$ cat src/rtl/q6fsm_rr_scheduler.sv
// Round-robin scheduler sharing one six-state w-sequence detector
// across N_CH streams, one accepted sample per cycle.
module q6fsm_rr_scheduler #(
  parameter int N_CH = 4,
  parameter int IDW  = 2
) (
  input  logic            clk,
  input  logic            reset,
  input  logic [N_CH-1:0] req_valid,
  input  logic [N_CH-1:0] req_w,
  output logic [N_CH-1:0] req_ready,
  input  logic [N_CH-1:0] clr,
  output logic            out_valid,
  output logic [IDW-1:0]  out_ch,
  output logic            out_z,
  output logic [N_CH-1:0] ch_z
);

  localparam logic [2:0] S_A = 3'd0;
  localparam logic [2:0] S_B = 3'd1;
  localparam logic [2:0] S_C = 3'd2;
  localparam logic [2:0] S_D = 3'd3;
  localparam logic [2:0] S_E = 3'd4;
  localparam logic [2:0] S_F = 3'd5;

  logic [2:0]     st     [N_CH];
  logic [2:0]     st_nxt [N_CH];
  logic [IDW-1:0] ptr;
  logic [IDW-1:0] ptr_nxt;
  logic [IDW-1:0] gnt_id;
  logic           accept;
  logic           found;
  logic           res_z;

  function automatic logic [2:0] next_st(
    input logic [2:0] s,
    input logic       w
  );
    logic [2:0] n;
    case (s)
      S_A:     n = w ? S_A : S_B;
      S_B:     n = w ? S_D : S_C;
      S_C:     n = w ? S_D : S_E;
      S_D:     n = w ? S_A : S_F;
      S_E:     n = w ? S_D : S_E;
      S_F:     n = w ? S_D : S_C;
      default: n = S_A;
    endcase
    return n;
  endfunction

  function automatic logic z_of(input logic [2:0] s);
    return (s == S_E) || (s == S_F);
  endfunction

  // First valid channel at or after ptr, wrapping modulo N_CH.
  always_comb begin
    req_ready = '0;
    gnt_id    = '0;
    found     = 1'b0;
    for (int k = 0; k < N_CH; k++) begin
      int idx;
      idx = int'(ptr) + k;
      if (idx >= N_CH)
        idx = idx - N_CH;
      if (!found && !reset && req_valid[idx]) begin
        found          = 1'b1;
        req_ready[idx] = 1'b1;
        gnt_id         = IDW'(idx);
      end
    end
    accept = found;
  end

  always_comb begin
    ptr_nxt = ptr;
    if (accept)
      ptr_nxt = (int'(gnt_id) == N_CH - 1) ? '0 : gnt_id + 1'b1;
  end

  // Clear overrides a same-cycle update on that channel.
  always_comb begin
    for (int i = 0; i < N_CH; i++) begin
      st_nxt[i] = st[i];
      if (req_ready[i])
        st_nxt[i] = next_st(st[i], req_w[i]);
      if (clr[i])
        st_nxt[i] = S_A;
    end
  end

  always_comb begin
    res_z = z_of(st_nxt[gnt_id]);
    for (int i = 0; i < N_CH; i++)
      ch_z[i] = z_of(st[i]);
  end

  always_ff @(posedge clk) begin
    if (reset) begin
      for (int i = 0; i < N_CH; i++)
        st[i] <= S_A;
      ptr       <= '0;
      out_valid <= 1'b0;
      out_ch    <= '0;
      out_z     <= 1'b0;
    end else begin
      for (int i = 0; i < N_CH; i++)
        st[i] <= st_nxt[i];
      ptr       <= ptr_nxt;
      out_valid <= accept;
      if (accept) begin
        out_ch <= gnt_id;
        out_z  <= res_z;
      end
    end
  end

endmodule
$ cat config.mk
export PLATFORM = ihp-sg13g2
export DESIGN_NAME = q6fsm_rr_scheduler
export DESIGN_NICKNAME = d
export VERILOG_FILES = /design/src/rtl/q6fsm_rr_scheduler.sv
export SDC_FILE = /design/constraint.sdc
export NUM_CORES = 1
export LEC_CHECK = 0
export ABC_AREA = 1
export BUFFER_PORTS_ARGS = -buffer_cell sg13g2_buf_2
export CAP_MARGIN = 10
export CORE_MARGIN = 20
export CORE_UTILIZATION = 55
export CTS_BUF_LIST = sg13g2_buf_2 sg13g2_buf_4 sg13g2_buf_8
export CTS_CLUSTER_DIAMETER = 100
export DETAILED_ROUTE_END_ITERATION = 7
export HOLD_SLACK_MARGIN = 0.02
export PLACE_DENSITY = 0.78
export SLEW_MARGIN = 20
export SYNTH_ARGS = -nofsm -noshare
export SYNTH_HDL_FRONTEND = slang
export SYNTH_SLANG_ARGS = --single-unit
$ cat constraint.sdc
create_clock -name clk -period 2.55 [get_ports clk]
set_input_delay 0.765 -clock clk [delete_from_list [all_inputs] [get_ports clk]]
set_output_delay 0.765 -clock clk [all_outputs]
set_load 0.02 [all_outputs]
======== Word level (Yosys, flattened, before mapping) ========
Memory sizes are Yosys's and may differ from the RTL's.
Index checks and enable logic that the tools add are counted.
cells by class
  add/sub/neg operators ................... 8
  $lt $le $gt $ge ......................... 13
  eq/ne operators ......................... 23
  multiplexer cells ....................... 75
  bitwise gates (word level) .............. 8
  reduce and logical (&&, ||, !) cells .... 32
operators by type and width
  kind                                                                            count
  32-bit by 1-bit >= comparator with 1-bit output (second input constant)         4
  32-bit by 4-bit less-than comparator with 1-bit output (second input constant)  4
  32-bit two-way mux                                                              4
  3-bit two-way mux                                                               22
  3-bit case mux with 4 select lines                                              4
  3-bit == test (second input constant)                                           10
  1-bit two-way mux                                                               27
  3-bit by 2-bit == test with 1-bit output (second input constant)                8
  4-bit two-way mux                                                               4
  2-bit OR reduction                                                              8
  3-bit by 1-bit == test with 1-bit output (second input constant)                4
  3-bit >= comparator (second input constant)                                     4
  3-bit logical NOT                                                               4
  4-bit bitwise OR                                                                3
  3-bit by 3-bit subtractor with 4-bit output (second input constant)             3
  1-bit logical AND                                                               11
  2-bit two-way mux                                                               5
  1-bit binary-select mux with 2-bit select                                       4
  1-bit demux with 2-bit select                                                   4
  2-bit by 2-bit adder with 3-bit output (second input constant)                  2
  3-bit binary-select mux with 2-bit select                                       1
  1-bit logical OR                                                                5
  1-bit logical NOT                                                               4
  1-bit bitwise OR                                                                4
  6 further kinds                                                                 6
storage, ports and cells
  register bits ........................... 6
  memory bits (writable) .................. 12
  bits of input ports ..................... 14
  output and inout port bits .............. 12
  word-level logic and storage cells ...... 164
  memories ................................ 1
memories
  memory  words  bits a word  rd ports  clocked after memory_dff  wr ports  RTL line  RTL
  st      4      3            4         0                         4         26        logic [2:0] st [N_CH];

======== Longest topological paths before layout ========
Gate-level depths: netlist of run 1.
  depth in word-level cells ............... 26
  depth in mapped cells ................... 19

======== Least setup slack after synthesis of run 1 ========
Ideal clock, no wire load.
  path type ............................... input to output
  from .................................... input reset
  to ...................................... output req_ready[2]
  arrival ................................. 1504 ps
  required time ........................... 1785 ps
  setup slack ............................. 281 ps
  cell stages on the path ................. 9
  buffers on the path ..................... 1
  cells stage by stage .................... buf_2 inv_1 nand3_1 o21ai_1 nor2_2 nand2_1 nand2_2 nand2_2 nand2_2
between the ends
  cells in the longest elaborated chain, start to end .. 15
  elaborated cells on any way between the ends .. 21
  classes of those cells .................. mux (7); bitwise (3); reduce/logical (11)
ends and longest elaborated chain
  what                             RTL line  RTL
  from (decl)                      8         input logic reset,
  1-bit logical NOT (*)            66        if (!found && !reset && req_valid[idx]) begin
  1-bit logical AND                66
  1-bit two-way mux                66
  1-bit logical NOT                66
  1-bit logical AND (2 in series)  66
  1-bit two-way mux                66
  1-bit logical NOT                66
  1-bit logical AND (2 in series)  66
  1-bit two-way mux                66
  1-bit logical NOT                66
  1-bit logical AND (2 in series)  66
  4-bit two-way mux (*)            66
  to (decl)                        11        output logic [N_CH-1:0] req_ready,
Every way passes the cells marked *; elsewhere a longest branch is shown, timed or not.

======== Worst setup path in the final report of run 1 ========
Ends and elaborated chain as after synthesis.

==> metrics.md, run 1 <==
| Metric | Value |
|---|---|
| Share of cells above drive strength 1 | 0.170 |
| Initial antenna violation count | 0 |
| Slew margin rel. | 0.900 |
| Number of buffers added on ports | 25 |
| Wire per inst | 17.4 um |
| Max-fanout violation count | 0 |
| Pwr/cell area | 431 nW/um^2 |
| CTS tree | done |
| Crit Path Max Fanout | 6 |
| Final Non-Filler Cells | 289 |
| CP Class | in2out |
| DP Area | 3070 um^2 |
| Iteration-0 DRC Markers | 90 |
| Die area | 12200 um^2 |
| Filler Cell Count | 256 |
| CP endpoint kind | output pin |
| Worst slew pin tran | 250 ps |
| Longest Clk Path Bufs | 2 |
| Final count of pins violating max slew | 0 |
| FF/Latch Area | 882 um^2 |
| Post-Syn Area per Cell | 11.5 um^2 |
| Critical path's largest stage delay | 220 ps |
| Mapped cell area | 2730 um^2 |
| Die Ht | 110 um |
| Hold-fix buffers at CTS | 0 |
| WP data required | 1790 ps |
| Detail Route Antenna Nets | 0 |
| CTS clock-pin slew for the worst setup and hold paths | 40 ps |
| Placed cells | 282 |
| Row count | 17 |
| First-pass GRT wire length | 8450 um |
| Crit start category | input port |
| Status | completed |
| DRC Markers | 0 |
| Final #Nets | 303 |
| Gate Count Post-Synth | 238 |
| Design area | 3150 um^2 |
| # Max-Cap Violations | 0 |
| Antenna Cells | 0 |
| Final WS setup | 111 ps |
| CTS root buffer | buf_4 |
| GRT overflow | 0 |
| Lkg Pwr | 94.7 nW |
| Slowest cell on crit path | nand3_1 |
| TritonCTS Sinks | 18 |
| CP top delay family | simple AND/OR/NAND/NOR gates |
| Highest-count cells in the layout ignoring fill and taps | nand2_1 (44), nor2_1 (41), inv_1 (34), buf_2 (25), nand3_1 (21) |
| CTS H-Tree Depth | 2 |
| Die width | 110 um |
| FMAX | 410 MHz |
| # setup viols final | 0 |
| Worst EP arrival | 1670 ps |
| Footprint of the multi-input gates | 1560 um^2 |
| Metal2 WL | 2770 um |
| Tap cells | 0 |
| Register area share after synthesis | 0.323 |
| Worst path cell trace | buf_2, inv_1, nand3_1, nor2_2, nand2_1, nand2_2, nand2_2, nand2_2, buf_2 |
| Metal3 wire length | 2060 um |
| DR vias/cell | 5.35 |
| GRT Util Overall | 0.0605 |
| Worst-skew pair later-pin latency | 180 ps |
| Most used cell, CP | nand2_2 |
| Layout Utilization | 0.699 |
| Ys Warns | 1 |
| Core footprint | 4500 um^2 |
| Initial Utilization | 0.606 |
| Metal4 Routed Length | 192 um |
| Clock Skew | 3.58 ps |
| Unrepaired setup endpoints after global routing | no |
| Setup TNS | 0 ps |
| Unique cell type count in the Yosys netlist | 29 |
| First-pass iteration count of the detailed router | 4 |
| Synthesis-to-layout area growth | 15.3% |
| Post-DP HPWL | 4290 um |
| Via count | 1546 |
| Critical path buffer and inverter count | 3 |
| Largest net degree at the start of global routing | 9 |
| TritonCTS Buffers | 5 |
| Hold crit path type | reg2reg |
| Flops & latches, synth | 18 |
| Final worst path period share | 0.956 |
| Post-Route WL | 5020 um |
| Period minus WS final | 2440 ps |
| # IOs | 26 |
| VDD IR-drop max | 3560 uV |
| Vias in the first global route | 1499 |
| Routability Congestion | 0.478 |
| Pre-CTS worst setup slack | 121 ps |
| Final hold vios | 0 |
| Most common cell after layout, fill and taps aside | nand2_1 |
[cell type report]
type | instances | share of cell area
Tie cell | 18 | 0.0415
Clock inverter | 2 | 0.00346
Multi-Input combinational cell | 176 | 0.495
Inverter | 36 | 0.0645
Clock buffer | 5 | 0.0230
Sequential cell | 18 | 0.280
Timing Repair Buffer | 34 | 0.0927
[final timing paths]
path	start	end	slack (ps)	cells past startpoint
setup / recovery	reset	req_ready[2]	110	9
hold reg to reg	out_z	out_z	310	2
hold / removal	out_z	out_z	310	2
setup reg to reg	ptr[1]	out_z	640	15
[kinds of logic (layout without fill, tap and decap cells)]
group | after synthesis | count (layout) | share of synthesized area
buffers and inverters | 43 | 77 | 0.104
AOI/OAI and AO/OA | 31 | 31 | 0.114
and+or+nand+nor | 139 | 139 | 0.424
other | 1 | 18 | 0.00266
muxes | 1 | 1 | 0.00664
DFF | 18 | 18 | 0.323
xor gates and xnor gates | 5 | 5 | 0.0266
[registers in the layout (all words and copies together) (netlist names)]
name	cells
out_valid	1
st	12
out_ch	2
out_z	1
ptr	2
[through the flow]
step / total power [mW] / hold WS [ps]
floorplan: 1.06 / 301
CTS: 1.36 / 317
detailed placement: 1.22 / 303
finish: 1.36 / 312
global placement: 1.20 / 303
global route: 1.47 / 331
[Yosys cell counts]
library cell | n | area (um^2)
and3_1 | 1 | 12.7
mux2_1 | 1 | 18.1
nand2_1 | 44 | 319
xnor2_1 | 5 | 72.6
buf_1 | 2 | 14.5
buf_8 | 1 | 23.6
nor3_2 | 1 | 16.3
nor2b_2 | 2 | 25.4
nor4_1 | 2 | 21.8
nand4_1 | 3 | 32.7
nor2_2 | 2 | 21.8
o21ai_1 | 11 | 99.8
nand2b_1 | 3 | 27.2
nand3_1 | 21 | 191
a221oi_1 | 1 | 14.5
nor2b_1 | 2 | 18.1
nor2_1 | 41 | 298
nand2_2 | 5 | 54.4
a21oi_1 | 12 | 109
buf_4 | 1 | 14.5
nand2b_2 | 2 | 29.0
a21oi_2 | 3 | 43.5
buf_2 | 3 | 27.2
dfrbpq_1 | 18 | 882
tiehi | 1 | 7.26
a22oi_1 | 4 | 43.4
nor3_1 | 10 | 90.7
inv_2 | 4 | 29.0
inv_1 | 32 | 174
[layer usage]
layer | global-route usage | share of wire
Metal2 | 0.158 | 0.55
Metal3 | 0.0894 | 0.41
Metal4 | 0.00353 | 0.038
Metal5 | 0 | 0
[repair_timing]
| action | in CTS | in global routing |
|---|---|---|
| gates resized for setup | 0 | 0 |
| setup endpoints to repair | 0 | 1 |
| hold endpoints to repair | 0 | 0 |
| setup buffers | 0 | 0 |
[worst reg2reg max path, stage by stage, from the launching register on]
cell	delay, ps
dfrbpq_1	240
buf_1	140
xnor2_1	230
nor2_1	130
inv_2	50
nand3_1	170
nand2_2	80
nand3_1	80
nand3_1	80
buf_1	160
nand2b_1	100
nand3_1	90
nand2_1	60
nand3_1	90
nand2_1	50
nand2_1	50
[where the power goes]
group / internal [mW] / switching, mW
sequential: 0.488 / 0.0431
combinational: 0.244 / 0.441
clock: 0.0744 / 0.0687
(Power assumes the default switching activity.)
==> run 2: changes to the inputs <==
--- a/config.mk
+++ b/config.mk
@@ -6,6 +6,7 @@
 export NUM_CORES = 1
 export LEC_CHECK = 0
 export ABC_AREA = 1
+export ABC_CLOCK_PERIOD_IN_PS = 2550
 export BUFFER_PORTS_ARGS = -buffer_cell sg13g2_buf_2
 export CAP_MARGIN = 10
 export CORE_MARGIN = 20
@@ -15,6 +16,7 @@
 export DETAILED_ROUTE_END_ITERATION = 7
 export HOLD_SLACK_MARGIN = 0.02
 export PLACE_DENSITY = 0.78
+export RECOVER_POWER = 25
 export SLEW_MARGIN = 20
 export SYNTH_ARGS = -nofsm -noshare
 export SYNTH_HDL_FRONTEND = slang
==> metrics.md, run 2 (synthesized netlist as in run 1, its figures left out) <==
| Metric | Value |
|---|---|
| Most used cell, CP | nand2_2 |
| CTS H-Tree Depth | 2 (unchanged) |
| WP data required | 1790 ps (about the same) |
| Postcts setup bufs | 0 (unchanged) |
| Share of cells above drive strength 1 | 0.145 (-0.0242) |
| Hold crit path type | reg2reg |
| GRT Util Overall | 0.0605 (unchanged) |
| DP Area | 3070 um^2 (unchanged) |
| Iteration-0 DRC Markers | 91 (+1.1%) |
| Row count | 17 (unchanged) |
| Design internal power | 0.799 mW (-0.77%) |
| Initial antenna violation count | 0 (unchanged) |
| Pwr/cell area | 431 nW/um^2 (-0.12%) |
| Largest net degree at the start of global routing | 9 (unchanged) |
| VDD IR-drop max | 3680 uV (+3.5%) |
| Worst slew pin tran | 250 ps (-0.393 ps) |
| # setup viols final | 0 (unchanged) |
| Seq pwr share | 0.393 (+0.002) |
| Crit Path Max Fanout | 6 (unchanged) |
| DRC Markers | 0 (unchanged) |
| Clk pwr share | 0.106 (about the same) |
| Slowest cell on crit path | nand3_1 |
| Post-DP HPWL | 4290 um (unchanged) |
| Via count | 1536 (-0.65%) |
| Metal3 wire length | 2070 um (+0.53%) |
| Metal2 WL | 2750 um (-0.65%) |
| Slew margin rel. | 0.900 (about the same) |
| Final #Nets | 303 (unchanged) |
| # IOs | 26 (unchanged) |
| Status | completed |
| CTS tree | done |
| Unrepaired setup endpoints after global routing | no |
| Hold-fix buffers at CTS | 0 (unchanged) |
| Final hold vios | 0 (unchanged) |
| Crit start category | input port |
| Critical path's largest stage delay | 220 ps (about the same) |
| Period minus WS final | 2440 ps (+0.593 ps) |
| Power share of the combinational group | 0.502 (-0.002) |
| CTS clock-pin slew for the worst setup and hold paths | 40 ps (about the same) |
| Sw Pwr | 0.552 mW (-0.14%) |
| FMAX | 410 MHz (about the same) |
| Vias in the first global route | 1499 (unchanged) |
| Design area | 3140 um^2 (-0.40%) |
| Initial Utilization | 0.606 (unchanged) |
| Core footprint | 4500 um^2 (unchanged) |
| CP endpoint kind | output pin |
| Reg with most FFs | st |
| Die area | 12200 um^2 (unchanged) |
| Metal4 Routed Length | 207 um (+7.8%) |
| Setup TNS | 0 ps (unchanged) |
| Max-fanout violation count | 0 (unchanged) |
| Detail Route Antenna Nets | 0 (unchanged) |
| First-pass iteration count of the detailed router | 4 (unchanged) |
| Post-Route WL | 5030 um (+0.18%) |
| Tap cells | 0 (unchanged) |
| TritonCTS Buffers | 5 (unchanged) |
| Clock Skew | 3.47 ps (-0.108 ps) |
| Final count of pins violating max slew | 0 (unchanged) |
| Worst path cell trace | buf_2, inv_1, nand3_1, nor2_2, nand2_1, nand2_2, nand2_2, nand2_2, buf_2 |
| Synthesis-to-layout area growth | 14.9% |
| TritonCTS Sinks | 18 (unchanged) |
| Final worst path period share | 0.957 (about the same) |
| First-pass GRT wire length | 8450 um (unchanged) |
| Number of buffers added on ports | 25 (unchanged) |
| DR vias/cell | 5.31 (-0.65%) |
| Die width | 110 um (unchanged) |
| Wire per inst | 17.4 um (+0.18%) |
| Worst-skew pair later-pin latency | 180 ps (about the same) |
| CTS root buffer | buf_4 |
| Antenna Cells | 0 (unchanged) |
| Highest-count cells in the layout ignoring fill and taps | nand2_1 (44), nor2_1 (41), inv_1 (34), nand3_1 (21) |
| Max reg flops | 12 (unchanged) |
| GRT overflow | 0 (unchanged) |
| CP Class | in2out |
| Post_cts resized | 0 (unchanged) |
| Most common cell after layout, fill and taps aside | nand2_1 |
| Longest Clk Path Bufs | 2 (unchanged) |
| Lkg Pwr | 94.1 nW (-0.60%) |
| Net Sw Frac | 0.408 (+0.00153) |
| Die Ht | 110 um (unchanged) |
| Biggest regs | st (12), out_ch (2), ptr (2) |
| Worst EP arrival | 1670 ps (about the same) |
| Routability Congestion | 0.478 (unchanged) |
| # Max-Cap Violations | 0 (unchanged) |
-- run 2: routing by layer --
layer   GRT usage  vias to the layer above  share of wire
Metal2      0.158                      645           0.55
Metal5          0                        -              0
Metal1          -                      859              -
Metal3     0.0894                       32           0.41
Metal4    0.00353                        0          0.041
-- run 2: cell type report --
cell class,count,area (um^2)
Clock buffer,5,72.6
Timing Repair Buffer,34,279
Clock inverter,2,10.9
Sequential cell,18,882
Fill cell,263,1370
Multi-Input combinational cell,176,1560
Tie cell,18,131
Inverter,36,203
-- run 2: through the flow --
| stage | setup slack [ps] | hold WS (ps) | cells | util | total power, mW |
|---|---|---|---|---|---|
| 6_report | 111 | 312 | 289 | 0.697 | 1.35 |
| 2_1_floorplan | 281 | 301 | 255 | - | 1.06 |
| 3_5_place_dp | 121 | 303 | 282 | 0.681 | 1.22 |
| 5_1_grt | 1.29 | 335 | 289 | 0.697 | 1.47 |
| 3_3_place_gp | 135 | 303 | 282 | 0.681 | 1.20 |
| 4_1_cts | 119 | 317 | 289 | 0.699 | 1.36 |
-- run 2: power by group through the flow --
stage	logic (mW)	registers (mW)	clock network, mW
after floorplan	0.525	0.533	0
after global placement	0.670	0.535	0
after detailed placement	0.680	0.536	0
after CTS	0.684	0.531	0.145
after global routing	0.775	0.538	0.156
final	0.678	0.531	0.143
-- run 2: worst paths after layout --
path / slack (ps) / start / depth (start not counted) / to
worst max-delay path: 110 / reset / 9 / req_ready[2]
worst min-delay path: 310 / out_z / 2 / out_z
worst max register to register: 640 / ptr[1] / 15 / out_z
worst min register to register: 310 / out_z / 2 / out_z
-- run 2: critical path, delay by kind of cell --
| family | cells | cell delay (ps) |
|---|---|---|
| buffers and inverters | 3 | 290 |
| and+or+nand+nor | 6 | 610 |
==> run 3: changes to the inputs <==
--- a/config.mk
+++ b/config.mk
@@ -10,13 +10,14 @@
 export BUFFER_PORTS_ARGS = -buffer_cell sg13g2_buf_2
 export CAP_MARGIN = 10
 export CORE_MARGIN = 20
-export CORE_UTILIZATION = 55
-export CTS_BUF_LIST = sg13g2_buf_2 sg13g2_buf_4 sg13g2_buf_8
+export CORE_UTILIZATION = 58
+export CTS_BUF_LIST = sg13g2_buf_16
 export CTS_CLUSTER_DIAMETER = 100
 export DETAILED_ROUTE_END_ITERATION = 7
 export HOLD_SLACK_MARGIN = 0.02
-export PLACE_DENSITY = 0.78
+export PLACE_DENSITY = 0.82
 export RECOVER_POWER = 25
+export SKIP_LAST_GASP = 1
 export SLEW_MARGIN = 20
 export SYNTH_ARGS = -nofsm -noshare
 export SYNTH_HDL_FRONTEND = slang
==> metrics.md, run 3 (synthesized netlist as in run 1, its figures left out) <==
| Metric | Value |
|---|---|
| Largest net degree at the start of global routing | 9 (unchanged) |
| CTS tree | done |
| Max reg flops | 12 (unchanged) |
| Post_cts resized | 0 (unchanged) |
| Share of cells above drive strength 1 | 0.144 (-0.000999) |
| CTS clock-pin slew for the worst setup and hold paths | 20 ps (-20 ps) |
| Slew margin rel. | 0.888 (-0.0119) |
| Pwr/cell area | 485 nW/um^2 (+13%) |
| First-pass iteration count of the detailed router | 4 (unchanged) |
| Via count | 1564 (+1.8%) |
| # Max-Cap Violations | 0 (unchanged) |
| Lkg Pwr | 84.9 nW (-9.8%) |
| CTS H-Tree Depth | 2 (unchanged) |
| Placed cells | 282 (unchanged) |
| Routability Congestion | 0.488 (+2.0%) |
| CP endpoint kind | output pin |
| CP Class | in2out |
| Row count | 17 (unchanged) |
| # setup viols final | 0 (unchanged) |
| Core footprint | 4380 um^2 (-2.7%) |
| VDD IR-drop max | 12300 uV (+230%) |
| Highest-count cells in the layout ignoring fill and taps | nand2_1 (44), nor2_1 (41), inv_1 (34), nand3_1 (21) |
| DR vias/cell | 5.37 (+1.1%) |
| Final count of pins violating max slew | 0 (unchanged) |
| Final worst path period share | 0.963 (+0.00672) |
| R2R Path End | out_z |
| Footprint of the multi-input gates | 1560 um^2 (unchanged) |
| WP data required | 1790 ps (about the same) |
| Die Ht | 109 um (-1.7%) |
| TritonCTS Sinks | 18 (unchanged) |
| DRC Markers | 0 (unchanged) |
| Max-fanout violation count | 0 (unchanged) |
| FMAX | 407 MHz (-0.70%) |
| Initial Utilization | 0.623 (+0.0171) |
| Antenna Cells | 0 (unchanged) |
| DP Area | 3070 um^2 (unchanged) |
| Final Non-Filler Cells | 291 (+0.69%) |
| Layout Utilization | 0.755 (+0.0581) |
| Worst r2r src | ptr[1] |
| Die width | 109 um (-1.7%) |
| Metal2 WL | 2940 um (+6.8%) |
| Longest Clk Path Bufs | 2 (unchanged) |
| Final hold vios | 0 (unchanged) |
| Initial antenna violation count | 0 (unchanged) |
| Die area | 11800 um^2 (-3.3%) |
| Most common cell after layout, fill and taps aside | nand2_1 |
| Synthesis-to-layout area growth | 21.1% |
| CTS root buffer | buf_16 |
| Filler Cell Count | 220 (-16%) |
| Hold path depth | 2 (unchanged) |
| Final #Nets | 305 (+0.66%) |
| Design area | 3310 um^2 (+5.4%) |
| Crit start category | input port |
| Tap cells | 0 (unchanged) |
| Clock Skew | 1.95 ps (-1.52 ps) |
| FF-to-FF path depth | 16 (+1) |
| Post-DP HPWL | 4090 um (-4.6%) |
| Period minus WS final | 2460 ps (+17.1 ps) |
| Worst EP arrival | 1690 ps (+20 ps) |
| Top Layer Used | Metal4 |
| Number of buffers added on ports | 25 (unchanged) |
| Metal3 wire length | 2000 um (-3.2%) |
| First-pass GRT wire length | 8480 um (+0.43%) |
| Hold-fix buffers at CTS | 0 (unchanged) |
| Metal4 Routed Length | 185 um (-11%) |
| TritonCTS Buffers | 5 (unchanged) |
| Vias in the first global route | 1498 (-0.067%) |
| Reg with most FFs | st |
| Hold Startpoint | out_z |
| Iteration-0 DRC Markers | 106 (+16%) |
| Detail Route Antenna Nets | 0 (unchanged) |
| Hold crit path type | reg2reg |
| Post-Route WL | 5130 um (+1.9%) |
| Status | completed |
| FF/Latch Area | 882 um^2 (unchanged) |
| Worst slew pin tran | 280 ps (+29.8 ps) |
| Crit Path Max Fanout | 7 (+1) |
| Biggest regs | st (12), out_ch (2), ptr (2) |
| Worst-skew pair later-pin latency | 130 ps (-50 ps) |
| # IOs | 26 (unchanged) |
| Wire per inst | 17.6 um (+1.2%) |
| Postcts setup bufs | 0 (unchanged) |
| Reg2reg setup slack | 680 ps (+40 ps) |
| WHS Endpoint | out_z |
| GRT overflow | 0 (unchanged) |
| GRT Util Overall | 0.0623 (+0.00181) |
## run 3: changes by cell type in the layout (fill, tap and decap cells not counted), sizes merged
cell  delta
buf      +2
## run 3: worst max-delay path, stage by stage
cell and delay [ps]:
buf_2 60, inv_1 120, nand3_1 200, o21ai_1 110, nor2_2 90, nand2_1 50, nand2_2 60, nand2_2 40
nand2_2 80, buf_2 110
## run 3: layer usage
layer,track usage,vias to the layer above
Metal4,0,0
Metal2,0.173,658
Metal3,0.0875,47
Metal1,-,859
Metal5,0,-
## run 3: final cells by class
| type | instances | area share |
|---|---|---|
| Multi-Input combinational cell | 176 | 0.471 |
| Sequential cell | 18 | 0.267 |
| Timing Repair Buffer | 36 | 0.0889 |
| Clock buffer | 5 | 0.0686 |
| Inverter | 36 | 0.0615 |
| Tie cell | 18 | 0.0395 |
| Clock inverter | 2 | 0.00329 |
## run 3: worst max path at each step
stage                 startpoint      endpoint  slack [ps]  depth (start not counted)
finish                     reset  req_ready[2]          90                         10
global route        req_valid[2]  req_ready[1]          -8                          9
CTS                 req_valid[3]  req_ready[2]         120                         11
detailed placement  req_valid[3]  req_ready[2]         120                         11
global placement    req_valid[0]  req_ready[2]         150                         13
floorplan                  reset  req_ready[2]         280                          9
## run 3: metrics by stage
stage | TNS, ps | hold slack [ps] | power (mW) | setup slack [ps]
floorplan | 0 | 301 | 1.06 | 281
global placement | 0 | 299 | 1.20 | 148
detailed placement | 0 | 299 | 1.21 | 115
CTS | 0 | 306 | 1.61 | 115
global route | -13.7 | 319 | 1.71 | -8.38
finish | 0 | 303 | 1.60 | 93.7
## run 3: power breakdown
group | total (mW) | internal [mW] | switching, mW
Clock | 0.384 | 0.287 | 0.0964
Combinational | 0.689 | 0.240 | 0.449
Sequential | 0.532 | 0.490 | 0.0421
